`src/rtl/bfp_profile_loader.sv`:
```
// Serial profile loader for the bfp stage: collects a 4-byte HDR/WGT/HGT/AGE frame,
// validates it and commits it atomically into the female or male held register set.
module bfp_profile_loader #(
    parameter logic [7:0]  AGE_MAX = 8'd120,
    parameter logic [15:0] TIMEOUT = 16'd1000
) (
    input  logic       clk,
    input  logic       rst_n,
    input  logic [7:0] in_data,
    input  logic       in_valid,
    output logic       in_ready,
    output logic [7:0] wf,
    output logic [7:0] hf,
    output logic [7:0] af,
    output logic [7:0] wm,
    output logic [7:0] hm,
    output logic [7:0] am,
    output logic       s,
    output logic       upd,
    output logic       err,
    output logic       busy
);

    typedef enum logic [2:0] {
        IDLE   = 3'd0,
        GW     = 3'd1,
        GH     = 3'd2,
        GA     = 3'd3,
        COMMIT = 3'd4
    } state_t;

    state_t      state_q;
    logic [15:0] timer_q;
    logic [15:0] timer_d;
    logic        sex_q;
    logic [7:0]  wgt_q;
    logic [7:0]  hgt_q;
    logic [7:0]  age_q;
    logic [7:0]  wf_q, hf_q, af_q, wm_q, hm_q, am_q;
    logic        s_q, upd_q, err_q;
    logic        accept;
    logic        in_frame;
    logic        timeout_hit;

    // A stalled in-frame cycle aborts when it would be the TIMEOUT-th consecutive
    // one; an accepted byte in that same cycle takes priority over the abort.
    always_comb begin
        accept      = in_valid && in_ready;
        in_frame    = (state_q == GW) || (state_q == GH) || (state_q == GA);
        timer_d     = (timer_q == TIMEOUT) ? timer_q : timer_q + 16'd1;
        timeout_hit = (TIMEOUT != 16'd0) && in_frame && !accept
                      && ((timer_q + 16'd1) == TIMEOUT);
    end

    always_ff @(posedge clk or negedge rst_n) begin
        if (!rst_n) begin
            state_q <= IDLE;
            timer_q <= 16'd0;
            sex_q   <= 1'b0;
            wgt_q   <= 8'd0;
            hgt_q   <= 8'd0;
            age_q   <= 8'd0;
            wf_q    <= 8'd0;
            hf_q    <= 8'd0;
            af_q    <= 8'd0;
            wm_q    <= 8'd0;
            hm_q    <= 8'd0;
            am_q    <= 8'd0;
            s_q     <= 1'b0;
            upd_q   <= 1'b0;
            err_q   <= 1'b0;
        end else begin
            upd_q <= 1'b0;
            err_q <= 1'b0;
            case (state_q)
                IDLE: begin
                    timer_q <= 16'd0;
                    if (accept) begin
                        if (in_data[7:4] == 4'hA) begin
                            sex_q   <= in_data[0];
                            state_q <= GW;
                        end else begin
                            err_q <= 1'b1;
                        end
                    end
                end
                GW: begin
                    if (accept) begin
                        wgt_q   <= in_data;
                        timer_q <= 16'd0;
                        state_q <= GH;
                    end else if (timeout_hit) begin
                        timer_q <= 16'd0;
                        err_q   <= 1'b1;
                        state_q <= IDLE;
                    end else begin
                        timer_q <= timer_d;
                    end
                end
                GH: begin
                    if (accept) begin
                        hgt_q   <= in_data;
                        timer_q <= 16'd0;
                        state_q <= GA;
                    end else if (timeout_hit) begin
                        timer_q <= 16'd0;
                        err_q   <= 1'b1;
                        state_q <= IDLE;
                    end else begin
                        timer_q <= timer_d;
                    end
                end
                GA: begin
                    if (accept) begin
                        age_q   <= in_data;
                        timer_q <= 16'd0;
                        if ((wgt_q != 8'd0) && (hgt_q != 8'd0) && (in_data <= AGE_MAX)) begin
                            state_q <= COMMIT;
                        end else begin
                            err_q   <= 1'b1;
                            state_q <= IDLE;
                        end
                    end else if (timeout_hit) begin
                        timer_q <= 16'd0;
                        err_q   <= 1'b1;
                        state_q <= IDLE;
                    end else begin
                        timer_q <= timer_d;
                    end
                end
                COMMIT: begin
                    // Only the selected set moves, so the bfp stage never sees a mixed profile.
                    if (sex_q) begin
                        wm_q <= wgt_q;
                        hm_q <= hgt_q;
                        am_q <= age_q;
                    end else begin
                        wf_q <= wgt_q;
                        hf_q <= hgt_q;
                        af_q <= age_q;
                    end
                    s_q     <= sex_q;
                    upd_q   <= 1'b1;
                    timer_q <= 16'd0;
                    state_q <= IDLE;
                end
                default: begin
                    timer_q <= 16'd0;
                    state_q <= IDLE;
                end
            endcase
        end
    end

    assign in_ready = (state_q != COMMIT);
    assign busy     = (state_q != IDLE);
    assign wf       = wf_q;
    assign hf       = hf_q;
    assign af       = af_q;
    assign wm       = wm_q;
    assign hm       = hm_q;
    assign am       = am_q;
    assign s        = s_q;
    assign upd      = upd_q;
    assign err      = err_q;

endmodule

```
`config.mk`:
```
export PLATFORM = ihp-sg13g2
export DESIGN_NAME = bfp_profile_loader
export DESIGN_NICKNAME = d
export VERILOG_FILES = /design/src/rtl/bfp_profile_loader.sv
export SDC_FILE = /design/constraint.sdc
export NUM_CORES = 1
export LEC_CHECK = 0
export ABC_AREA = 1
export BUFFER_PORTS_ARGS = -buffer_cell sg13g2_buf_4
export CELL_PAD_IN_SITES_DETAIL_PLACEMENT = 1
export CELL_PAD_IN_SITES_GLOBAL_PLACEMENT = 1
export CORE_ASPECT_RATIO = 1.25
export CORE_UTILIZATION = 45
export CTS_CLUSTER_SIZE = 6
export DETAILED_ROUTE_END_ITERATION = 16
export PLACE_DENSITY = 0.81
export SYNTH_ARGS = -nofsm -noshare
export SYNTH_HDL_FRONTEND = slang
export SYNTH_SLANG_ARGS = --single-unit
export TNS_END_PERCENT = 100
```
`constraint.sdc`:
```
create_clock -name clk -period 1.8 [get_ports clk]
set_input_delay 0.09 -clock clk [delete_from_list [all_inputs] [get_ports clk]]
set_output_delay 0.09 -clock clk [all_outputs]
set_load 0.01 [all_outputs]
```
# == Yosys cells after proc, flatten, opt, wreduce, memory -nomap -nowiden ==
# Index checks and enable logic that the tools add are counted.
# word_totals
in_bits,11
ff_bits,95
output_inout_bits,53
word_cells,70
# classes
add_sub_neg,1
n_bitwise,1
n_reduce_logical,21
n_mux,20
eq_ne,11
magnitude_cmp,1
# op_table
op,n
16-bit two-way mux,4
16-bit by 10-bit == test with 1-bit output (second input constant),2
3-bit two-way mux,7
16-bit by 1-bit adder with 16-bit output (second input constant),1
8-bit nonzero test,2
3-bit one-hot mux with 4 select lines,1
2-bit AND reduction,6
8-bit by 7-bit <= comparator with 1-bit output (second input constant),1
1-bit two-way mux,7
3-bit by 2-bit == test with 1-bit output (second input constant),2
1-bit logical AND,5
4-bit == test (second input constant),1
2-bit != test (second input constant),2
4-bit != test (second input constant),1
3-bit by 1-bit == test with 1-bit output (second input constant),1
3-bit == test (second input constant),1
3-bit logical NOT,1
3-bit != test (second input constant),1
1-bit one-hot mux with 3 select lines,1
3-bit AND reduction,1
3-bit nonzero test,1
3-bit OR reduction,1
1-bit logical OR,2
2-bit OR reduction,1
2 further kinds,2

# == Depth between registers and ports, before layout ==
# Gate-level depths: netlist of the first run.
# logic_depth
ltp_word,8
ltp_mapped,13
mapped_depth_nobuf,13

# == Worst setup path before layout of the first run ==
# No wires, ideal clock.
# synth_timing
path_type,register to register
startpoint,register timer_q[0]
endpoint,register timer_q[5]
stages_incl_launch_ff,10
arrival_time_ns,1.386
n_path_buf,0
synth_period_minus_slack_ns,1.512
path_slack_ns,0.288
t_required_ns,1.674
cell_sequence,dfrbpq_1 -> nand3_1 -> nor3_2 -> nand4_1 -> nor3_2 -> nand2_1 -> xnor2_1 -> nor4_1 -> nor2b_1 -> nor3_1
# synth_between
elab_chain_len,6
elab_cells_between_ends,9
# synth_lines
element,line,source
"start, declared",33,logic [15:0] timer_q;
"start signal, assigned",97,timer_q <= timer_d;
"start signal, assigned",110,timer_q <= timer_d;
"start signal, assigned",128,timer_q <= timer_d;
16-bit by 1-bit adder with 16-bit output,"50, 52",
16-bit by 10-bit == test with 1-bit output,52,&& ((timer_q + 16'd1) == TIMEOUT);
1-bit logical AND,52,
16-bit two-way mux,"92, 105, 123",
16-bit two-way mux,114,if (accept) begin
16-bit two-way mux,-,
# Parallel ways exist; a longest one is shown, timed or not. The select of a mux whose other input is x is not followed.
# A chain may end at the register's enable or synchronous reset.

# == Final worst setup path of the first run ==
# layout_timing
startpoint,register timer_q[1]
endpoint,register state_q[1]
# layout_between
elab_chain_len,6
elab_cells_between_ends,8
# layout_lines
element,line,source
16-bit by 1-bit adder with 16-bit output *,52,
16-bit by 10-bit == test with 1-bit output *,52,
1-bit logical AND *,52,
3-bit two-way mux *,-,
3-bit two-way mux (on tied branches),-,
3-bit one-hot mux with 4 select lines *,-,
"end signal, assigned",57,state_q <= IDLE;
"end signal, assigned",81,state_q <= GW;
"end signal, assigned",91,state_q <= GH;
"end, declared",32,state_t state_q;
# Every way passes the cells marked *; elsewhere a longest branch is shown, timed or not.

==> metrics.txt, run 1 <==
max-fanout violation count 1; crit-path cells nand3_1 > nor3_2 > nand4_1 > nor3_2 > buf_2 > xnor2_1 > nand2_1 > nor2_2 > nand3_1 > buf_4 > a21oi_1 > a21oi_1; Synth cell types 18; DR pass1 iterations 4; # setup viols final 0; critical path's largest stage delay 0.21 ns; root buf cell buf_8; # Max-Cap Violations 0; post-synthesis register bit count 95; WP data required 1.97 ns; Synth Instances 426; die area 26,400 sq um; dpl hpwl 11.3 mm; clock period minus worst slack 1.73 ns; clk sink count 95; Slew Limit Fails 0; Area Growth Syn to Fin 30.1%; flop2flop setup slack 0.07 ns; Antenna Cells 0; sequential share of power 54.9%; Post-Synthesis Cell Area 7300 sq um; DRT iter0 DRCs 141; DP Worst Slack 0.0922 ns; Worst Min Path Start in_valid; sw power 1.60 mW; Slew HR 85.5%; Total Routing Usage GR 8.02%; switch share 21.4%; Fin. Hold Viols 0; worst skew pair latency 0.30 ns; H-tree depth 4; cell row count 37; hold path depth 3; Congestion Overflow GR 0; Setup TNS Final 0 ns; fin cells 561; Worst path slowest cell nand4_1; R2R Path End state_q[1]$_DFFE_PN0P_; CTS buffer count 17; routability cong. 0.523; total power 7.48 mW; die span in y 177 um; Cell Pwr Density 787 nW/um^2; starting density of the core 46.1%; Setup Crit Path Kind reg -> reg; Synth warnings 1; Worst-path clk slew 0.03 ns; via count 3,390; worst r2r src timer_q[1]$_DFFE_PN0P_; Worst setup EP type register; Fmax 579 MHz; clk_skew 0.0109 ns; min-delay worst type in -> reg; DR WL/cell 27.2 um; CTS tree done; VDD IR max 8.65 mV; Least-Margin Pin Slew 0.365 ns; Worst Reg2Reg Path Length in Cells 12; largest net degree at the start of global routing 17; register area share after synthesis 63.7%; CP Launch Type register; worst setup margin 0.0741 ns; global-route wire length before repair 24.0 mm; Max clock buf depth 2; crit path DAT 1.90 ns; Clock power frac 26.0%; Total Nets Final 573; IO Port Bufs 63; unrepaired setup endpoints after global routing yes; failing checks max-fanout violations; vias in the first global route 3,577; Final period util 95.9%; worst-path fanout max 4; share of cells above drive strength 1 17.8%; WHS Endpoint err$_DFF_PN0_; Lkg Pwr 412 nW; initial antenna violation count 0; core box area 15,800 sq um; internal cell power 5.88 mW; syn nets 437; drt total wl 15.3 mm; placed insts 521; Hold WS 0.0319 ns; Die X 149 um; vias per std cell 6.04; n_taps 0; # DRC 0; IO Pins 64; Post-DRT Antenna Nets 0; Avg Cell Area, Syn 17.1 sq um; status finished with violations; combinational share of power 19.1%
## registers in the layout, summed over array words and instances (netlist names)
| name | count |
|---|---|
| timer_q | 16 |
| wgt_q | 8 |
| hm | 8 |
| age_q | 8 |
| hgt_q | 8 |
| wf | 8 |
| hf | 8 |
| am | 8 |
| wm | 8 |
| sex_q | 1 |
| err | 1 |
| af | 8 |
| upd | 1 |
| s | 1 |
| state_q | 3 |
## synth_stat cells
master | count | area, sq um
a21oi_1 | 33 | 299
a221oi_1 | 1 | 14.5
and2_1 | 2 | 18.1
buf_1 | 15 | 109
dfrbpq_1 | 95 | 4650
inv_1 | 58 | 316
nand2_1 | 65 | 472
nand3_1 | 9 | 81.6
nand4_1 | 12 | 131
nor2_1 | 48 | 348
nor2_2 | 1 | 10.9
nor2b_1 | 3 | 27.2
nor3_1 | 18 | 163
nor3_2 | 2 | 32.7
nor4_1 | 4 | 43.5
o21ai_1 | 53 | 481
or3_1 | 1 | 12.7
xnor2_1 | 6 | 87.1
## worst max-delay path, delay by kind of cell, from the launching register on
family                 cells  cell delay, ns
XOR/XNOR                   1            0.16
flip-flops                 1            0.19
buffers and inverters      2            0.24
AO/OA/AOI/OAI              2            0.14
AND/OR/NAND/NOR            7            0.87
## power groups by stage
| stage | Clock [mW] | Combinational (mW) | Sequential [mW] |
|---|---|---|---|
| 2_1_floorplan | 0 | 0.562 | 4.14 |
| 3_3_place_gp | 0 | 1.37 | 4.12 |
| 3_5_place_dp | 0 | 1.42 | 4.14 |
| 4_1_cts | 1.97 | 1.45 | 4.12 |
| 5_1_grt | 2.04 | 1.59 | 4.18 |
| 6_report | 1.94 | 1.43 | 4.11 |
## kinds of logic (layout without fill, tap and decap cells)
logic type / count (synthesis) / in the layout / synth area share, %
and+or+nand+nor: 165 / 165 / 18.4
DFF: 95 / 95 / 63.7
AOI/OAI and AO/OA: 87 / 87 / 10.9
buffers and inverters: 73 / 208 / 5.82
xor gates and xnor gates: 6 / 6 / 1.19
## how the worst max path moves through the flow
stage | startpoint | end
after floorplan | timer_q[0]$_DFFE_PN0P_ | timer_q[5]$_DFFE_PN0P_
after global placement | timer_q[3]$_DFFE_PN0P_ | state_q[0]$_DFFE_PN0P_
after detailed placement | timer_q[0]$_DFFE_PN0P_ | state_q[0]$_DFFE_PN0P_
after CTS | timer_q[0]$_DFFE_PN0P_ | state_q[0]$_DFFE_PN0P_
after global routing | timer_q[1]$_DFFE_PN0P_ | state_q[1]$_DFFE_PN0P_
final | timer_q[1]$_DFFE_PN0P_ | state_q[1]$_DFFE_PN0P_
## routing by layer
layer | track usage (%) | wire length, um | up-vias
Metal5 | 0 | 17 | -
Metal4 | 0.294 | 382 | 2
Metal1 | - | - | 1739
Metal2 | 21.2 | 8750 | 1595
Metal3 | 11.6 | 6120 | 54
## final cells by class
| type | instances | area (sq um) |
|---|---|---|
| multi-input cells | 258 | 2260 |
| flip-flops and latches | 95 | 4660 |
| clock inverters | 1 | 5.44 |
| fillers | 984 | 6340 |
| repair buffers | 132 | 1520 |
| clock buffers | 17 | 749 |
| inverters | 58 | 316 |
## per-stage QoR
| step | cell area (sq um) | utilization [%] |
|---|---|---|
| 6_report | 9500 | 60.0 |
| 5_1_grt | 9500 | 60.0 |
| 4_1_cts | 9350 | 59.0 |
| 2_1_floorplan | 7300 | - |
| 3_5_place_dp | 8450 | 53.3 |
| 3_3_place_gp | 8450 | 53.3 |
## cell usage in the layout, fill, tap and decap left out
| cell | n |
|---|---|
| and2_1 | 2 |
| buf_1 | 53 |
| dfrbpq_2 | 2 |
| nor2b_1 | 2 |
| dlygate4sd3_1 | 9 |
| a221oi_1 | 1 |
| dfrbpq_1 | 93 |
| nand3_1 | 9 |
| a21oi_1 | 32 |
| xnor2_1 | 6 |
| nand2_1 | 61 |
| or3_1 | 1 |
| nor2_1 | 47 |
| nand4_1 | 12 |
| nand2_2 | 4 |
| buf_4 | 64 |
| nor4_1 | 4 |
| nor2_2 | 2 |
| nor2b_2 | 1 |
| nor3_1 | 17 |
| nor3_2 | 3 |
| a21oi_2 | 1 |
| buf_8 | 1 |
| o21ai_1 | 53 |
| buf_16 | 16 |
| inv_1 | 59 |
| buf_2 | 6 |
## what timing repair did
| item | CTS | global route |
|---|---|---|
| setup endpoints to repair | 0 | 8 |
| gates resized for setup | 0 | 12 |
| hold endpoints to repair | 9 | 0 |
| setup buffers | 0 | 13 |
| hold buffers | 9 | 0 |
Note: power is estimated with default switching activity, not from simulation.
==> run 2, diff against run 1 <==
--- a/config.mk
+++ b/config.mk
@@ -10,6 +10,7 @@
 export CELL_PAD_IN_SITES_DETAIL_PLACEMENT = 1
 export CELL_PAD_IN_SITES_GLOBAL_PLACEMENT = 1
 export CORE_ASPECT_RATIO = 1.25
+export CORE_MARGIN = 24
 export CORE_UTILIZATION = 45
 export CTS_CLUSTER_SIZE = 6
 export DETAILED_ROUTE_END_ITERATION = 16
==> constraint.sdc (replaced) <==
create_clock -name clk -period 1.8 [get_ports clk]
set_input_delay 0 -clock clk [delete_from_list [all_inputs] [get_ports clk]]
set_output_delay 0 -clock clk [all_outputs]
set_load 0.01 [all_outputs]
==> run 2 against run 1 <==
Against the previous run: global-route usage is 1.1 points lower; sequential share of layout area is 0.30 points higher; register-to-register slack better by 0.03 ns; flip-flop and latch count stayed put; utilization is 0.66 points lower; critical endpoint is now state_q[0]$_DFFE_PN0P_; worst setup slack better by 0.030 ns; clock skew is 0.0035 ns lower; clock-buffer cell count stayed put; largest cell class unchanged; combinational power hardly changed; the run still ends with max-fanout violations unresolved.
==> metrics.txt, run 2 (synthesis gave the netlist of run 1 again) <==
Congestion Overflow GR 0; leading cell type in the layout, fill and taps excluded dfrbpq_1; Setup Crit Path Kind reg -> reg; die span in y 190 um; DR pass1 iterations 4; clk_skew 0.00733 ns; core box area 15,900 sq um; VDD IR max 6.61 mV; Fmax 590 MHz; Worst-path clk slew 0.03 ns; # DRC 0; Setup TNS Final 0 ns; most frequent cells in the layout dfrbpq_1 (95), nand2_1 (64), buf_4 (64); worst setup margin 0.104 ns; Final period util 94.2%; # setup viols final 0; Max clock buf depth 2; global-route wire length before repair 24.3 mm; via count 3,376; Reg with most FFs timer_q; Slew HR 80.0%; Lkg Pwr 418 nW; starting density of the core 45.9%; share of cells above drive strength 1 16.8%; DP Worst Slack 0.138 ns; dpl hpwl 11.5 mm; crit path DAT 1.86 ns; cell row count 37; DRT iter0 DRCs 163; max-fanout violation count 1; DR WL/cell 27.3 um; fin cells 554; WP data required 1.97 ns; Total Nets Final 566; IO Port Bufs 63; Slew Limit Fails 0; n_taps 0; status finished with violations; largest net degree at the start of global routing 17; IO Pins 64; total power 7.48 mW; Total Routing Usage GR 6.96%; Least-Margin Pin Slew 0.503 ns; clk sink count 95; # Max-Cap Violations 0; clock period minus worst slack 1.70 ns; worst-path fanout max 4; min-delay worst type in -> reg; die area 30,800 sq um; H-tree depth 4; initial antenna violation count 0; failing checks max-fanout violations; drt total wl 15.1 mm; Antenna Cells 0; Post-DRT Antenna Nets 0; fin util 59.3%; root buf cell buf_8; CP Launch Type register; Worst setup EP type register; filler instances 1,004; worst skew pair latency 0.30 ns; Area Growth Syn to Fin 29.2%; CTS buffer count 17; CTS tree done; vias per std cell 6.09; routability cong. 0.507; max reg flops 16; vias in the first global route 3,610; Die X 162 um; Cell Pwr Density 792 nW/um^2; Fin. Hold Viols 0; placed insts 519
## run 2: where the power goes
| part | switching [mW] | internal, mW | total [mW] |
|---|---|---|---|
| sequential | 0.249 | 3.86 | 4.11 |
| clock | 0.607 | 1.33 | 1.94 |
| combinational | 0.742 | 0.688 | 1.43 |
## run 2: per-layer routing
| metal | wire, um | GRT usage [%] |
|---|---|---|
| Metal4 | 233 | 0.0877 |
| Metal3 | 6300 | 10.3 |
| Metal5 | 0 | 0 |
| Metal2 | 8590 | 18.4 |
## run 2: area by class of cell
cell class,count,area (sq um),share of cell area [%]
clock buffers,17,749,7.94
clock inverters,1,5.44,0.0577
inverters,58,318,3.37
multi-input cells,258,2240,23.7
flip-flops and latches,95,4650,49.3
repair buffers,125,1470,15.6
## run 2: per-stage QoR
stage / area [sq um] / hold WS (ns)
after floorplan: 7300 / 0.0970
after global placement: 8450 / 0.176
after detailed placement: 8450 / 0.183
after CTS: 9360 / 0.248
after global routing: 9430 / 0.252
final: 9430 / 0.263
## run 2: final timing paths
kind                                        start                      to  slack (ns)  cells past startpoint
max in group asynchronous                   rst_n    age_q[6]$_DFFE_PN0P_        0.91                      5
min reg2reg                  wgt_q[2]$_DFFE_PN0P_    wgt_q[2]$_DFFE_PN0P_        0.29                      2
min                                    in_data[0]    age_q[0]$_DFFE_PN0P_        0.26                      4
min in group asynchronous                   rst_n       wf[1]$_DFFE_PN0P_        0.29                      2
max reg2reg                timer_q[0]$_DFFE_PN0P_  state_q[0]$_DFFE_PN0P_        0.10                     11
max                        timer_q[0]$_DFFE_PN0P_  state_q[0]$_DFFE_PN0P_        0.10                     11
## run 2: timing repair
action	CTS	global route
setup buffers	0	7
hold buffers	10	0
gates resized for setup	0	5
setup endpoints to repair	0	8
endpoints found under the hold margin	31	0
## run 2: critical path, cell delays in order (launching register included)
cell      delay (ns)
dfrbpq_1        0.21
nand3_1         0.13
nor3_2          0.11
nand4_1         0.21
nor3_2          0.16
buf_1           0.10
nand2_1         0.06
xnor2_1         0.16
nor2_2          0.09
nand3_1         0.17
nand3_1         0.10
a21oi_1         0.08
==> run 3, diff against run 2 <==
==> constraint.sdc (replaced) <==
create_clock -name clk -period 1.8 [get_ports clk]
set_input_delay 0.09 -clock clk [delete_from_list [all_inputs] [get_ports clk]]
set_output_delay 0.09 -clock clk [all_outputs]
set_load 0.01 [all_outputs]
==> run 3 against run 2 <==
Against the previous run: the flow still finishes with violations (max-fanout violations); register-to-register slack got worse by 0.04 ns; power hardly changed; flip-flop and latch count is the same; die area is the same; fmax decreased by 2.2%; global-route usage shrank 0.12 points; routed wire length shrank 1.0%.
==> metrics.txt, run 3 (synthesis gave the netlist of run 1 again) <==
clock period minus worst slack 1.73 ns; VDD IR max 12.5 mV; # Max-Cap Violations 0; Fmax 577 MHz; vias in the first global route 3,564; WP data required 1.97 ns; CTS buffer count 17; Cell Pwr Density 794 nW/um^2; die span in y 190 um; clk_skew 0.00625 ns; Post-DRT Antenna Nets 0; largest net degree at the start of global routing 17; Crit. Startpoint timer_q[0]$_DFFE_PN0P_; failing checks max-fanout violations; Total Routing Usage GR 6.84%; Die X 162 um; min-delay worst type in -> reg; drt total wl 15.0 mm; Worst Min Path Start in_valid; WHS Endpoint state_q[0]$_DFFE_PN0P_; hold path depth 3; filler instances 1,003; share of cells above drive strength 1 16.6%; n_taps 0; post-layout instance area 9420 sq um; Slew HR 81.0%; Antenna Cells 0; vias per std cell 6.01; instance area after placement 8460 sq um; R2R Path End state_q[1]$_DFFE_PN0P_; worst-path fanout max 5; via count 3,326; # DRC 0; Max clock buf depth 2; Total Nets Final 565; Setup Crit Path Kind reg -> reg; routability cong. 0.508; Worst path slowest cell dfrbpq_1; die area 30,800 sq um; crit-path cells nand3_1 > nor3_2 > nand4_1 > nor3_2 > buf_1 > nor2_1 > nor2_1 > nand2_1 > nor2_2 > nand3_1 > buf_4 > a21oi_1 > a21oi_1; Reg with most FFs timer_q; root buf cell buf_8; CP Launch Type register; Worst-path clk slew 0.03 ns; Worst setup EP type register; worst skew pair latency 0.30 ns; worst r2r src timer_q[0]$_DFFE_PN0P_; Hold WS 0.0386 ns; IO Port Bufs 63; DR WL/cell 27.1 um; max-fanout violation count 1; Fin. Hold Viols 0; core box area 15,900 sq um; Worst Reg2Reg Path Length in Cells 13; DRT iter0 DRCs 186; starting density of the core 45.9%; critical path's largest stage delay 0.21 ns; Least-Margin Pin Slew 0.476 ns; H-tree depth 4; crit path DAT 1.90 ns; Final period util 96.4%; Area Growth Syn to Fin 29.1%; flop2flop setup slack 0.07 ns; cell family with most CP delay simple AND/OR/NAND/NOR gates; DR pass1 iterations 4; leading cell type in the layout, fill and taps excluded dfrbpq_1; Slew Limit Fails 0; CTS tree done; Congestion Overflow GR 0; status finished with violations; Lkg Pwr 421 nW; most frequent cells in the layout dfrbpq_1 (95), buf_4 (65), nand2_1 (64); cell row count 37; IO Pins 64; global-route wire length before repair 23.9 mm; unrepaired setup endpoints after global routing yes; clk sink count 95; WP buf/inv 2; max reg flops 16; # setup viols final 0; initial antenna violation count 0; dpl hpwl 11.6 mm
-- run 3: changes by cell type in the layout (fill, tap and decap cells not counted) --
| cell | before | now |
|---|---|---|
| dlygate4sd3_1 | 10 | 9 |
| buf_2 | 5 | 4 |
| inv_2 | 1 | 0 |
| buf_4 | 64 | 65 |
| inv_1 | 58 | 59 |
-- run 3: how the worst max path moves through the flow --
stage,cells past startpoint,end
floorplan,9,timer_q[5]$_DFFE_PN0P_
global placement,12,state_q[0]$_DFFE_PN0P_
finish,13,state_q[1]$_DFFE_PN0P_
CTS,14,state_q[1]$_DFFE_PN0P_
detailed placement,14,state_q[1]$_DFFE_PN0P_
global route,10,state_q[1]$_DFFE_PN0P_
-- run 3: area by class of cell --
cell class,count,area [sq um],area share (%)
multi-input cells,258,2240,23.7
clock buffers,17,749,7.95
inverters,58,316,3.35
repair buffers,124,1460,15.5
clock inverters,1,5.44,0.0578
flip-flops and latches,95,4650,49.4
-- run 3: what timing repair did --
action                                 CTS  global route
setup endpoints to repair                0             7
setup buffers                            0             5
gates resized for setup                  0             4
hold buffers                             9             0
endpoints found under the hold margin    9             0
-- run 3: power by group --
part,internal (mW),switching [mW]
clock,1.33,0.607
combinational,0.688,0.748
sequential,3.86,0.246
total,5.88,1.60
-- run 3: metrics by stage --
step / setup TNS (ns) / setup slack, ns / power, mW / utilization (%) / std cells
global placement: 0 / 0.254 / 5.50 / 53.2 / 521
global route: -0.548 / -0.0853 / 7.82 / 59.2 / 553
CTS: 0 / 0.0464 / 7.56 / 58.8 / 548
floorplan: 0 / 0.288 / 4.71 / - / 426
detailed placement: 0 / 0.117 / 5.57 / 53.2 / 521
finish: 0 / 0.0657 / 7.48 / 59.2 / 553
-- run 3: tightest hold or removal path, cell delays in order --
cell	delay, ns
buf_4	0.08
a21oi_1	0.09
a21oi_1	0.04
-- run 3: layer usage --
metal	wire, um	part of all wire (%)	global-route usage (%)
Metal4	455	3.0	0
Metal2	8390	56	18.3
Metal5	17	0.11	0
Metal3	6100	41	9.99
